File: config.mk
export PLATFORM = asap7
export DESIGN_NAME = nt_level_scheduler
export DESIGN_NICKNAME = d
export VERILOG_FILES = /design/src/rtl/nt_level_scheduler_pkg.sv /design/src/rtl/nt_level_scheduler_prescaler.sv /design/src/rtl/nt_level_scheduler.sv
export SDC_FILE = /design/constraint.sdc
export NUM_CORES = 1
export LEC_CHECK = 0
export BUFFER_PORTS_ARGS = -buffer_cell BUFx2_ASAP7_75t_R
export CAP_MARGIN = 20
export CORE_ASPECT_RATIO = 0.5
export CORE_UTILIZATION = 40
export CORNER = TC
export CTS_BUF_LIST = BUFx4_ASAP7_75t_R BUFx8_ASAP7_75t_R BUFx16f_ASAP7_75t_R
export CTS_CLUSTER_DIAMETER = 15
export DETAILED_ROUTE_END_ITERATION = 8
export GPL_TIMING_DRIVEN = 0
export MAX_ROUTING_LAYER = M5
export PLACE_DENSITY = 0.69
export SYNTH_ARGS = -nofsm -noshare
export SYNTH_HDL_FRONTEND = slang
export SYNTH_SLANG_ARGS = --single-unit
File: constraint.sdc
# times in ps, capacitances in fF
create_clock -name clk -period 280 [get_ports clk]
set_clock_uncertainty 20 [all_clocks]
set_input_delay 28 -clock clk [delete_from_list [all_inputs] [get_ports clk]]
set_output_delay 28 -clock clk [all_outputs]
set_load 2 [all_outputs]
File: src/rtl/nt_level_scheduler_pkg.sv
// -----------------------------------------------------------------------------
// nt_sched_pkg
// Shared definitions for the neurotransmitter level scheduler family.
//   - state_t    : scheduler state encoding, also driven out on the debug
//                  'state' port (IDLE=0, COOL=1, RECOVER=2).
//   - decision_t : outcome of resolving the pending request flags at a tick.
//   - resolve()  : request priority: set > (inc xor dec) > nothing.
//                  inc and dec together is a conflict and resolves to nothing.
// -----------------------------------------------------------------------------
package nt_sched_pkg;

    localparam int STATE_W = 2;

    typedef enum logic [STATE_W-1:0] {
        ST_IDLE    = 2'd0,
        ST_COOL    = 2'd1,
        ST_RECOVER = 2'd2
    } state_t;

    typedef enum logic [1:0] {
        DEC_NONE = 2'd0,
        DEC_SET  = 2'd1,
        DEC_INC  = 2'd2,
        DEC_DEC  = 2'd3
    } decision_t;

    function automatic decision_t resolve(input logic e_set,
                                          input logic e_inc,
                                          input logic e_dec);
        decision_t d;
        if (e_set) begin
            d = DEC_SET;
        end else if (e_inc && !e_dec) begin
            d = DEC_INC;
        end else if (e_dec && !e_inc) begin
            d = DEC_DEC;
        end else begin
            d = DEC_NONE;
        end
        return d;
    endfunction

endpackage

File: src/rtl/nt_level_scheduler_prescaler.sv
// -----------------------------------------------------------------------------
// nt_tick_prescaler
// Free-running counter 0..PRESCALE-1 that produces the slow scheduler tick.
// tick is combinational and high during the cycle in which the count equals
// PRESCALE-1, so logic clocked on that edge sees tick and the wrap together.
//
// Parameters:
//   PRESCALE : clk cycles per tick (>= 2)
// Ports:
//   clk   in  : clock
//   rst_n in  : asynchronous active-low reset, clears the count
//   tick  out : one-cycle strobe every PRESCALE cycles
// -----------------------------------------------------------------------------
module nt_tick_prescaler #(
    parameter int PRESCALE = 16
) (
    input  logic clk,
    input  logic rst_n,
    output logic tick
);

    localparam int CNT_W = (PRESCALE > 2) ? $clog2(PRESCALE) : 1;
    localparam logic [CNT_W-1:0] LAST = CNT_W'(PRESCALE - 1);

    logic [CNT_W-1:0] r_cnt;
    logic             w_last;

    assign w_last = (r_cnt == LAST);
    assign tick   = w_last;

    always_ff @(posedge clk or negedge rst_n) begin
        if (!rst_n) begin
            r_cnt <= '0;
        end else if (w_last) begin
            r_cnt <= '0;
        end else begin
            r_cnt <= r_cnt + CNT_W'(1);
        end
    end

endmodule

File: src/rtl/nt_level_scheduler.sv
// -----------------------------------------------------------------------------
// nt_level_scheduler
// Sequences one neurotransmitter level resource. Regulator requests are
// collected into sticky pending flags between slow ticks, resolved at the tick
// into at most one registered one-cycle pulse (inc / dec / setval, with fast
// qualifying inc/dec), followed by a cooldown. After IDLE_TIMEOUT idle ticks
// the level is drifted back toward DEFAULT_VAL one step per tick.
//
// Optional build macro NT_SCHED_STATS_EN adds dbg_pulse_cnt, a saturating
// count of issued inc/dec/setval pulses.
//
// Parameters:
//   N            : level width
//   DEFAULT_VAL  : resting level targeted while recovering
//   PRESCALE     : clk cycles per tick (>= 2)
//   COOLDOWN     : ticks spent cooling after an issued step (>= 1)
//   IDLE_TIMEOUT : consecutive idle ticks before recovering (>= 1)
// Ports:
//   clk, rst_n             : clock, asynchronous active-low reset
//   req_inc/dec/fast/set   : regulator requests (any cycle, sticky until tick)
//   value[N-1:0]           : current level from the resource
//   inc, dec, fast, setval : one-cycle pulses to the resource
//   state[1:0]             : IDLE=0, COOL=1, RECOVER=2
//   busy                   : state != IDLE
//   dbg_pulse_cnt[7:0]     : (NT_SCHED_STATS_EN only) issued pulse count
// -----------------------------------------------------------------------------
module nt_level_scheduler
    import nt_sched_pkg::*;
#(
    parameter int N            = 7,
    parameter int DEFAULT_VAL  = 96,
    parameter int PRESCALE     = 16,
    parameter int COOLDOWN     = 2,
    parameter int IDLE_TIMEOUT = 8
) (
    input  logic             clk,
    input  logic             rst_n,
    input  logic             req_inc,
    input  logic             req_dec,
    input  logic             req_fast,
    input  logic             req_set,
    input  logic [N-1:0]     value,
    output logic             inc,
    output logic             dec,
    output logic             fast,
    output logic             setval,
    output logic [STATE_W-1:0] state,
    output logic             busy
`ifdef NT_SCHED_STATS_EN
    ,
    output logic [7:0]       dbg_pulse_cnt
`endif
);

    localparam int CD_W = $clog2(COOLDOWN) + 1;
    localparam int IT_W = $clog2(IDLE_TIMEOUT) + 1;
    localparam logic [N-1:0]    DEF_V   = N'(DEFAULT_VAL);
    localparam logic [CD_W-1:0] CD_LAST = CD_W'(COOLDOWN - 1);
    localparam logic [IT_W-1:0] IT_LAST = IT_W'(IDLE_TIMEOUT - 1);

    // Tick generator
    logic w_tick;

    nt_tick_prescaler #(
        .PRESCALE(PRESCALE)
    ) u_prescaler (
        .clk  (clk),
        .rst_n(rst_n),
        .tick (w_tick)
    );

    // State and counters
    state_t          r_state,    w_state_nxt;
    logic [CD_W-1:0] r_cd_cnt,   w_cd_nxt;
    logic [IT_W-1:0] r_idle_cnt, w_idle_nxt;

    // Pending request flags
    logic r_p_inc,  w_p_inc_nxt;
    logic r_p_dec,  w_p_dec_nxt;
    logic r_p_fast, w_p_fast_nxt;
    logic r_p_set,  w_p_set_nxt;

    // Output registers
    logic r_inc,    w_inc_nxt;
    logic r_dec,    w_dec_nxt;
    logic r_fast,   w_fast_nxt;
    logic r_setval, w_setval_nxt;

    // Effective flags include a request arriving on the tick cycle itself.
    logic      w_e_inc, w_e_dec, w_e_fast, w_e_set;
    decision_t w_decision;

    assign w_e_inc    = r_p_inc  | req_inc;
    assign w_e_dec    = r_p_dec  | req_dec;
    assign w_e_fast   = r_p_fast | req_fast;
    assign w_e_set    = r_p_set  | req_set;
    assign w_decision = resolve(w_e_set, w_e_inc, w_e_dec);

    always_ff @(posedge clk or negedge rst_n) begin
        if (!rst_n) begin
            r_state    <= ST_IDLE;
            r_cd_cnt   <= '0;
            r_idle_cnt <= '0;
            r_p_inc    <= 1'b0;
            r_p_dec    <= 1'b0;
            r_p_fast   <= 1'b0;
            r_p_set    <= 1'b0;
            r_inc      <= 1'b0;
            r_dec      <= 1'b0;
            r_fast     <= 1'b0;
            r_setval   <= 1'b0;
        end else begin
            r_state    <= w_state_nxt;
            r_cd_cnt   <= w_cd_nxt;
            r_idle_cnt <= w_idle_nxt;
            r_p_inc    <= w_p_inc_nxt;
            r_p_dec    <= w_p_dec_nxt;
            r_p_fast   <= w_p_fast_nxt;
            r_p_set    <= w_p_set_nxt;
            r_inc      <= w_inc_nxt;
            r_dec      <= w_dec_nxt;
            r_fast     <= w_fast_nxt;
            r_setval   <= w_setval_nxt;
        end
    end

    always_comb begin
        w_state_nxt  = r_state;
        w_cd_nxt     = r_cd_cnt;
        w_idle_nxt   = r_idle_cnt;
        // Between ticks the flags simply accumulate.
        w_p_inc_nxt  = w_e_inc;
        w_p_dec_nxt  = w_e_dec;
        w_p_fast_nxt = w_e_fast;
        w_p_set_nxt  = w_e_set;
        w_inc_nxt    = 1'b0;
        w_dec_nxt    = 1'b0;
        w_fast_nxt   = 1'b0;
        w_setval_nxt = 1'b0;

        if (w_tick) begin
            case (r_state)
                ST_IDLE, ST_RECOVER: begin
                    w_p_inc_nxt  = 1'b0;
                    w_p_dec_nxt  = 1'b0;
                    w_p_fast_nxt = 1'b0;
                    w_p_set_nxt  = 1'b0;
                    case (w_decision)
                        DEC_SET: begin
                            w_setval_nxt = 1'b1;
                            w_state_nxt  = ST_COOL;
                            w_cd_nxt     = '0;
                            w_idle_nxt   = '0;
                        end
                        DEC_INC: begin
                            w_inc_nxt   = 1'b1;
                            w_fast_nxt  = w_e_fast;
                            w_state_nxt = ST_COOL;
                            w_cd_nxt    = '0;
                            w_idle_nxt  = '0;
                        end
                        DEC_DEC: begin
                            w_dec_nxt   = 1'b1;
                            w_fast_nxt  = w_e_fast;
                            w_state_nxt = ST_COOL;
                            w_cd_nxt    = '0;
                            w_idle_nxt  = '0;
                        end
                        default: begin
                            if (r_state == ST_IDLE) begin
                                // Idle or conflicting tick counts toward timeout.
                                if (r_idle_cnt == IT_LAST) begin
                                    w_state_nxt = ST_RECOVER;
                                    w_idle_nxt  = '0;
                                end else begin
                                    w_idle_nxt = r_idle_cnt + IT_W'(1);
                                end
                            end else begin
                                // Recover: single slow step toward rest level.
                                if (value > DEF_V) begin
                                    w_dec_nxt = 1'b1;
                                end else if (value < DEF_V) begin
                                    w_inc_nxt = 1'b1;
                                end else begin
                                    w_state_nxt = ST_IDLE;
                                    w_idle_nxt  = '0;
                                end
                            end
                        end
                    endcase
                end
                ST_COOL: begin
                    // Only set is served while cooling; inc/dec/fast stay pending
                    // and are evaluated at the first tick after cooling ends.
                    w_p_set_nxt = 1'b0;
                    if (w_e_set) begin
                        w_setval_nxt = 1'b1;
                        w_cd_nxt     = '0;
                    end else if (r_cd_cnt == CD_LAST) begin
                        w_state_nxt = ST_IDLE;
                        w_cd_nxt    = '0;
                    end else begin
                        w_cd_nxt = r_cd_cnt + CD_W'(1);
                    end
                end
                default: begin
                    w_state_nxt = ST_IDLE;
                    w_cd_nxt    = '0;
                    w_idle_nxt  = '0;
                end
            endcase
        end
    end

    assign inc    = r_inc;
    assign dec    = r_dec;
    assign fast   = r_fast;
    assign setval = r_setval;
    assign state  = r_state;
    assign busy   = (r_state != ST_IDLE);

`ifdef NT_SCHED_STATS_EN
    logic [7:0] r_pulse_cnt;
    logic       w_issue;

    assign w_issue = w_inc_nxt | w_dec_nxt | w_setval_nxt;

    always_ff @(posedge clk or negedge rst_n) begin
        if (!rst_n) begin
            r_pulse_cnt <= '0;
        end else if (w_issue && (r_pulse_cnt != 8'hFF)) begin
            r_pulse_cnt <= r_pulse_cnt + 8'd1;
        end
    end

    assign dbg_pulse_cnt = r_pulse_cnt;
`endif

endmodule
==> impl_metrics.json, run 1 <==
{
  "holdPathStages": 4,
  "whs_ps": 0.901,
  "drtPass1Iterations": 4,
  "tritoncts": "built",
  "n_antenna_cell": 0,
  "detail_route.wl_per_cell_um": 1.44,
  "synthesis.instances": 102,
  "synth-seq-cells": 20,
  "max_freq_mhz": 3620,
  "avgViaCountPerCell": 6.02,
  "clk_pin_slew_ps": 22,
  "grt_pass1_wl_um": 454,
  "min_from": "req_set",
  "grt_busiest_layer": "M2",
  "crit_fanout": 7,
  "synth_comb_area_leader": "compound AO/OA/AOI/OAI gates",
  "maxCapViolCount": 0,
  "grt_pass1_vias": 1063,
  "rows": 15,
  "chipHeight_um": 6.38,
  "use_m3_pct": 10.1,
  "whs_endpoint": "r_p_set",
  "start_kind": "flop",
  "clk_path_buf_depth": 2,
  "synth-compound-area-share_pct": 23.3,
  "clkLatencyLatePin_ps": 52,
  "fin_util_pct": 57.1,
  "leakage_uw": 0.0167,
  "cts_buffers": 3,
  "grt_max_degree": 21,
  "start_util_pct": 43.6,
  "fin_crit_sh_pct": 98.5,
  "fin_nets": 173,
  "ys_types": 26,
  "async_flop_share_pct": 100,
  "r2r-end": "r_idle_cnt[1]",
  "status": "completed",
  "setup_viol": 0,
  "synth_ff_type": "DFFASRHQNx1",
  "grt_usage_pct": 6.81,
  "r2r_setup_slack_ps": 4,
  "drtAntennaViolNets": 0,
  "gr-usage-m2_pct": 11.2,
  "worstSetupPathType": "reg2reg",
  "yosysSeqAreaShare_pct": 49.4,
  "vias": 1137,
  "drive_gt1_share_pct": 45.3,
  "cp_top_family": "simple AND/OR/NAND/NOR gates",
  "synthXorXnorAreaFrac_pct": 2.09,
  "synthToLayoutAreaGrowth_pct": 31.1,
  "io_buffers": 19,
  "wirelength_um": 272,
  "cts_root_buf": "BUFx4",
  "clock-sinks": 20,
  "arrival_ps": 292,
  "min_path_type": "in2reg",
  "synth_simple_gate_area_share_pct": 18.7,
  "syn_avg_cell_area_um2": 0.150,
  "gp_congestion": 0.576,
  "dp_hpwl_um": 200,
  "rr_startpoint": "u_prescaler.r_cnt[0]",
  "vdd_drop_max_mv": 2.33,
  "placed_cell_area_um2": 18.4,
  "yosysWarnings": 1,
  "m4_usage_pct": 1.93,
  "cp_cell_sequence": "OR3x2 -> OR2x6 -> OR5x1 -> OAI21x1 -> OA31x2",
  "die-area_um2": 68.6,
  "ios": 20,
  "post-route-drc-count": 0,
  "worstMarginPinSlew_ps": 87.7,
  "coreArea_um2": 35.2,
  "end_kind": "flop",
  "cpMaxStageDelayCell": "DFFASRHQNx1",
  "synth_fa_ha_area_share_pct": 0,
  "p_per_area_nw_per_um2": 6120,
  "report.final.slew_viol_count": 0,
  "stdcell_area_um2": 20.1,
  "hold_viol": 0,
  "grt_overflow": 0,
  "fp.dieW_um": 10.8,
  "critical-path-max-stage-delay_ps": 63,
  "min_period_ps": 276,
  "relSlewSlack_pct": 72.6,
  "crit_buf_inv": 0,
  "htreeDepth": 1,
  "netlist_area_um2": 15.3,
  "required_ps": 296,
  "drt_iter0_drc": 13,
  "fill_cells": 209,
  "worst_r2r_path_depth": 5
}
worst reg2reg max path: stages, from the launching register on:
cell and delay [ps]:
DFFASRHQNx1 63, OR3x2 47, OR2x6 33, OR5x1 51
OAI21x1 15, OA31x2 30
report_power, final:
group / internal [uW] / switching [uW]
Sequential: 53.6 / 0.143
Combinational: 5.42 / 7.06
Clock: 31.3 / 25.5
registers in the layout, indices dropped and copies added, names as in the netlist:
register           cells
r_idle_cnt             4
u_prescaler.r_cnt      4
r_cd_cnt               2
state                  2
dec                    1
fast                   1
inc                    1
r_p_dec                1
r_p_fast               1
r_p_inc                1
r_p_set                1
setval                 1
synth_stat cells, types with 2 or more instances:
| cell type | n | share of area, % |
|---|---|---|
| OAI21x1 | 2 | 1.5 |
| OA211x2 | 5 | 3.8 |
| OA21x2 | 10 | 6.7 |
| INVx1 | 17 | 4.8 |
| AO211x2 | 2 | 3.0 |
| AO21x1 | 6 | 3.4 |
| OR5x1 | 2 | 1.5 |
| AND3x1 | 3 | 1.7 |
| XOR2x2 | 2 | 2.1 |
| AND5x1 | 2 | 1.5 |
| BUFx2 | 2 | 0.95 |
| NAND2x1 | 3 | 1.7 |
| AOI21x1 | 2 | 1.5 |
| AND2x2 | 5 | 2.9 |
| NOR2x1 | 2 | 1.1 |
| OR4x1 | 2 | 1.3 |
| OR3x1 | 5 | 2.9 |
| DFFASRHQNx1 | 20 | 49 |
| OA22x2 | 2 | 1.9 |
| AND4x1 | 2 | 1.3 |
area by class of cell:
class / count / area [um^2] / share of cell area, %
Tap cell: 30 / 0.875 / 4.35
Buffer: 2 / 0.146 / 0.725
Inverter: 18 / 0.802 / 3.99
Tie cell: 20 / 0.875 / 4.35
Clock buffer: 4 / 0.481 / 2.39
Timing Repair Buffer: 34 / 2.57 / 12.8
Multi-Input combinational cell: 61 / 6.78 / 33.7
Sequential cell: 20 / 7.58 / 37.7
metal layers:
layer | routed length, um | part of all wire [%]
M4 | 22 | 8.1
M5 | 17 | 6.3
M2 | 105 | 39
M3 | 126 | 46
M7 | 0 | 0
M6 | 0 | 0
metrics by stage:
| step | setup slack [ps] | total power (uW) | TNS [ps] | instances |
|---|---|---|---|---|
| floorplan | 1.13 | 60.4 | 0 | 121 |
| global placement | -5.72 | 65.6 | -5.72 | 170 |
| detailed placement | -7.26 | 65.7 | -7.29 | 170 |
| CTS | 3.74 | 124 | 0 | 186 |
| global route | -1.26 | 127 | -1.26 | 189 |
| finish | 4.09 | 123 | 0 | 189 |
cell families after synthesis:
kind of cell | after synthesis
simple gates | 29
flops | 20
buf+inv | 20
xor+xnor | 2
other cells | 1
compound gates | 30
cell usage in the layout, fill, tap and decap left out, types with 3 or more instances in the layout:
cell,count
BUFx2,30
DFFASRHQNx1,20
TIEHIx1,20
INVx1,17
OA21x2,10
BUFx3,6
AND2x2,5
OA211x2,5
OR3x1,5
AO21x1,5
NAND2x1,3
AND3x1,3
BUFx4,3
worst max-delay path by stage:
stage | start | end | cells after the start
2_1_floorplan | u_prescaler.r_cnt[0] | r_idle_cnt[1] | 5
3_3_place_gp | u_prescaler.r_cnt[0] | r_idle_cnt[1] | 5
3_5_place_dp | u_prescaler.r_cnt[0] | r_idle_cnt[1] | 5
4_1_cts | r_p_inc | r_idle_cnt[1] | 5
5_1_grt | u_prescaler.r_cnt[0] | r_idle_cnt[1] | 5
6_report | u_prescaler.r_cnt[0] | r_idle_cnt[1] | 5
repair_timing:
action                                  CTS  global route
gates resized for setup                   0             1
setup buffers                             3             3
endpoints found under the hold margin    24             0
endpoints found under the setup margin    2             2
hold buffers                              9             0
No activity file was read; power rests on OpenSTA's default activity.
==> run 2, diff against run 1 <==
PLACE_DENSITY = 0.67   (was 0.69)
REMOVE_ABC_BUFFERS = 1   (was unset)
clock period = 295 ps   (was 280 ps; I/O delays follow)
==> impl_metrics.json, run 2 (synthesis results as in run 1) <==
{
  "status": "completed",
  "p_per_area_nw_per_um2": 5990,
  "placed_cell_area_um2": 18.3,
  "required_ps": 311,
  "rr_startpoint": "u_prescaler.r_cnt[1]",
  "worst_r2r_path_depth": 5,
  "drtPass1Iterations": 2,
  "power_frac_comb_pct": 10.0,
  "cts_root_buf": "BUFx4",
  "crit_fanout": 7,
  "setup_tns_ps": 0,
  "final_common_cell": "BUFx2",
  "wirelength_um": 280,
  "relSlewSlack_pct": 70.6,
  "io_buffers": 19,
  "clk_path_buf_depth": 2,
  "clkLatencyLatePin_ps": 53,
  "seqPwrFrac_pct": 43.6,
  "clk_pin_slew_ps": 22,
  "grt_max_degree": 21,
  "dp_hpwl_um": 213,
  "whs_endpoint": "r_p_dec",
  "rsz0062_at_grt": "no",
  "fp.dieW_um": 10.8,
  "die-area_um2": 68.6,
  "holdPathStages": 3,
  "rows": 15,
  "n_antenna_cell": 0,
  "ios": 20,
  "vias": 1126,
  "start_util_pct": 43.6,
  "setup_ws_ps": 4.26,
  "avgViaCountPerCell": 6.19,
  "fin_crit_sh_pct": 98.6,
  "drt_iter0_drc": 33,
  "maxCapViolCount": 0,
  "stdcell_area_um2": 19.5,
  "start_kind": "flop",
  "min_period_ps": 291,
  "fill_cells": 199,
  "leakage_uw": 0.0155,
  "tritoncts": "built",
  "reg_top3": "r_idle_cnt x4, u_prescaler.r_cnt x4",
  "drtAntennaViolNets": 0,
  "drive_gt1_share_pct": 42.1,
  "grt_pass1_wl_um": 461,
  "report.final.slew_viol_count": 0,
  "r2r_setup_slack_ps": 4,
  "coreArea_um2": 35.2,
  "wl_m3_um": 137,
  "r2r-end": "r_idle_cnt[1]",
  "chipHeight_um": 6.38,
  "final_cell_mix": "27 x BUFx2, 20 x DFFASRHQNx1, 20 x TIEHIx1",
  "stdcell_count": 182,
  "min_path_type": "in2reg",
  "max_freq_mhz": 3440,
  "worstMarginPinSlew_ps": 94.2,
  "multi_input_area_um2": 6.77,
  "grt_overflow": 0,
  "detail_route.wl_per_cell_um": 1.54,
  "htreeDepth": 1,
  "pre_cts_slack_ps": 3.81,
  "grt_usage_pct": 6.91,
  "synthToLayoutAreaGrowth_pct": 27.3,
  "clock-sinks": 20,
  "power.switching_uw": 31.4,
  "grt_pass1_vias": 1062,
  "post-route-drc-count": 0,
  "whs_ps": 1.34,
  "arrival_ps": 307,
  "setup_viol": 0,
  "cts_buffers": 3,
  "worstSetupPathType": "reg2reg",
  "hold_viol": 0,
  "switching_share_pct": 26.8,
  "vdd_drop_max_mv": 1.71,
  "p_int_uw": 85.6,
  "end_kind": "flop",
  "wl_m2_um": 107,
  "clkPwrFrac_pct": 46.4,
  "seqCellArea_um2": 7.58,
  "gp_congestion": 0.565,
  "dr_wl_m4_um": 17,
  "fin_nets": 166,
  "placed_cells": 168,
  "cts_resized": 0,
  "min_from": "req_dec"
}
-- run 2: changes by cell type in the layout (fill, tap and decap cells not counted), sizes merged --
cell,before,now
BUF,40,33
-- run 2: worst max-delay path by stage --
stage	cells after the start	endpoint	from	slack [ps]
2_1_floorplan	5	r_idle_cnt[1]	u_prescaler.r_cnt[0]	16
3_3_place_gp	5	r_idle_cnt[1]	u_prescaler.r_cnt[0]	7
3_5_place_dp	5	r_idle_cnt[1]	u_prescaler.r_cnt[0]	4
4_1_cts	5	r_idle_cnt[1]	u_prescaler.r_cnt[0]	1
5_1_grt	5	r_idle_cnt[1]	u_prescaler.r_cnt[1]	0.5
6_report	5	r_idle_cnt[1]	u_prescaler.r_cnt[1]	4
-- run 2: repair_timing --
| action | in CTS | in global routing |
|---|---|---|
| hold buffers | 8 | 0 |
| endpoints found under the setup margin | 0 | 1 |
| setup buffers | 0 | 2 |
| endpoints found under the hold margin | 24 | 0 |
-- run 2: worst max-delay path, cell delays in order, from the launching register on --
cell         delay (ps)
DFFASRHQNx1          73
OR3x2                50
OR2x6                33
OR5x1                52
OAI21x1              15
OA31x2               30
-- run 2: routing by layer --
metal,share of wire (%),GRT usage [%]
M6,0,-
M7,0,-
M3,49,10.6
M4,6.1,1.75
M5,6.4,2.57
M2,38,11.1
-- run 2: area by class of cell --
type | instances | share of cell area (%)
tap | 30 | 4.48
timing repair buffer | 29 | 11.0
sequential | 20 | 38.8
clock buffer | 4 | 2.46
inverter | 18 | 4.11
multi-input combinational | 61 | 34.7
tie | 20 | 4.48
-- run 2: per-stage QoR --
step,util [%],power (uW)
finish,55.4,117
global route,55.4,121
CTS,54.9,118
detailed placement,51.9,62.5
global placement,51.9,62.3
floorplan,-,57.4
-- run 2: power by group through the flow --
stage | combinational (uW) | clock, uW | sequential [uW]
floorplan | 4.76 | 0 | 52.6
global placement | 9.73 | 0 | 52.6
detailed placement | 9.86 | 0 | 52.6
CTS | 11.6 | 55.2 | 51.0
global route | 12.5 | 57.1 | 51.0
finish | 11.7 | 54.3 | 51.0
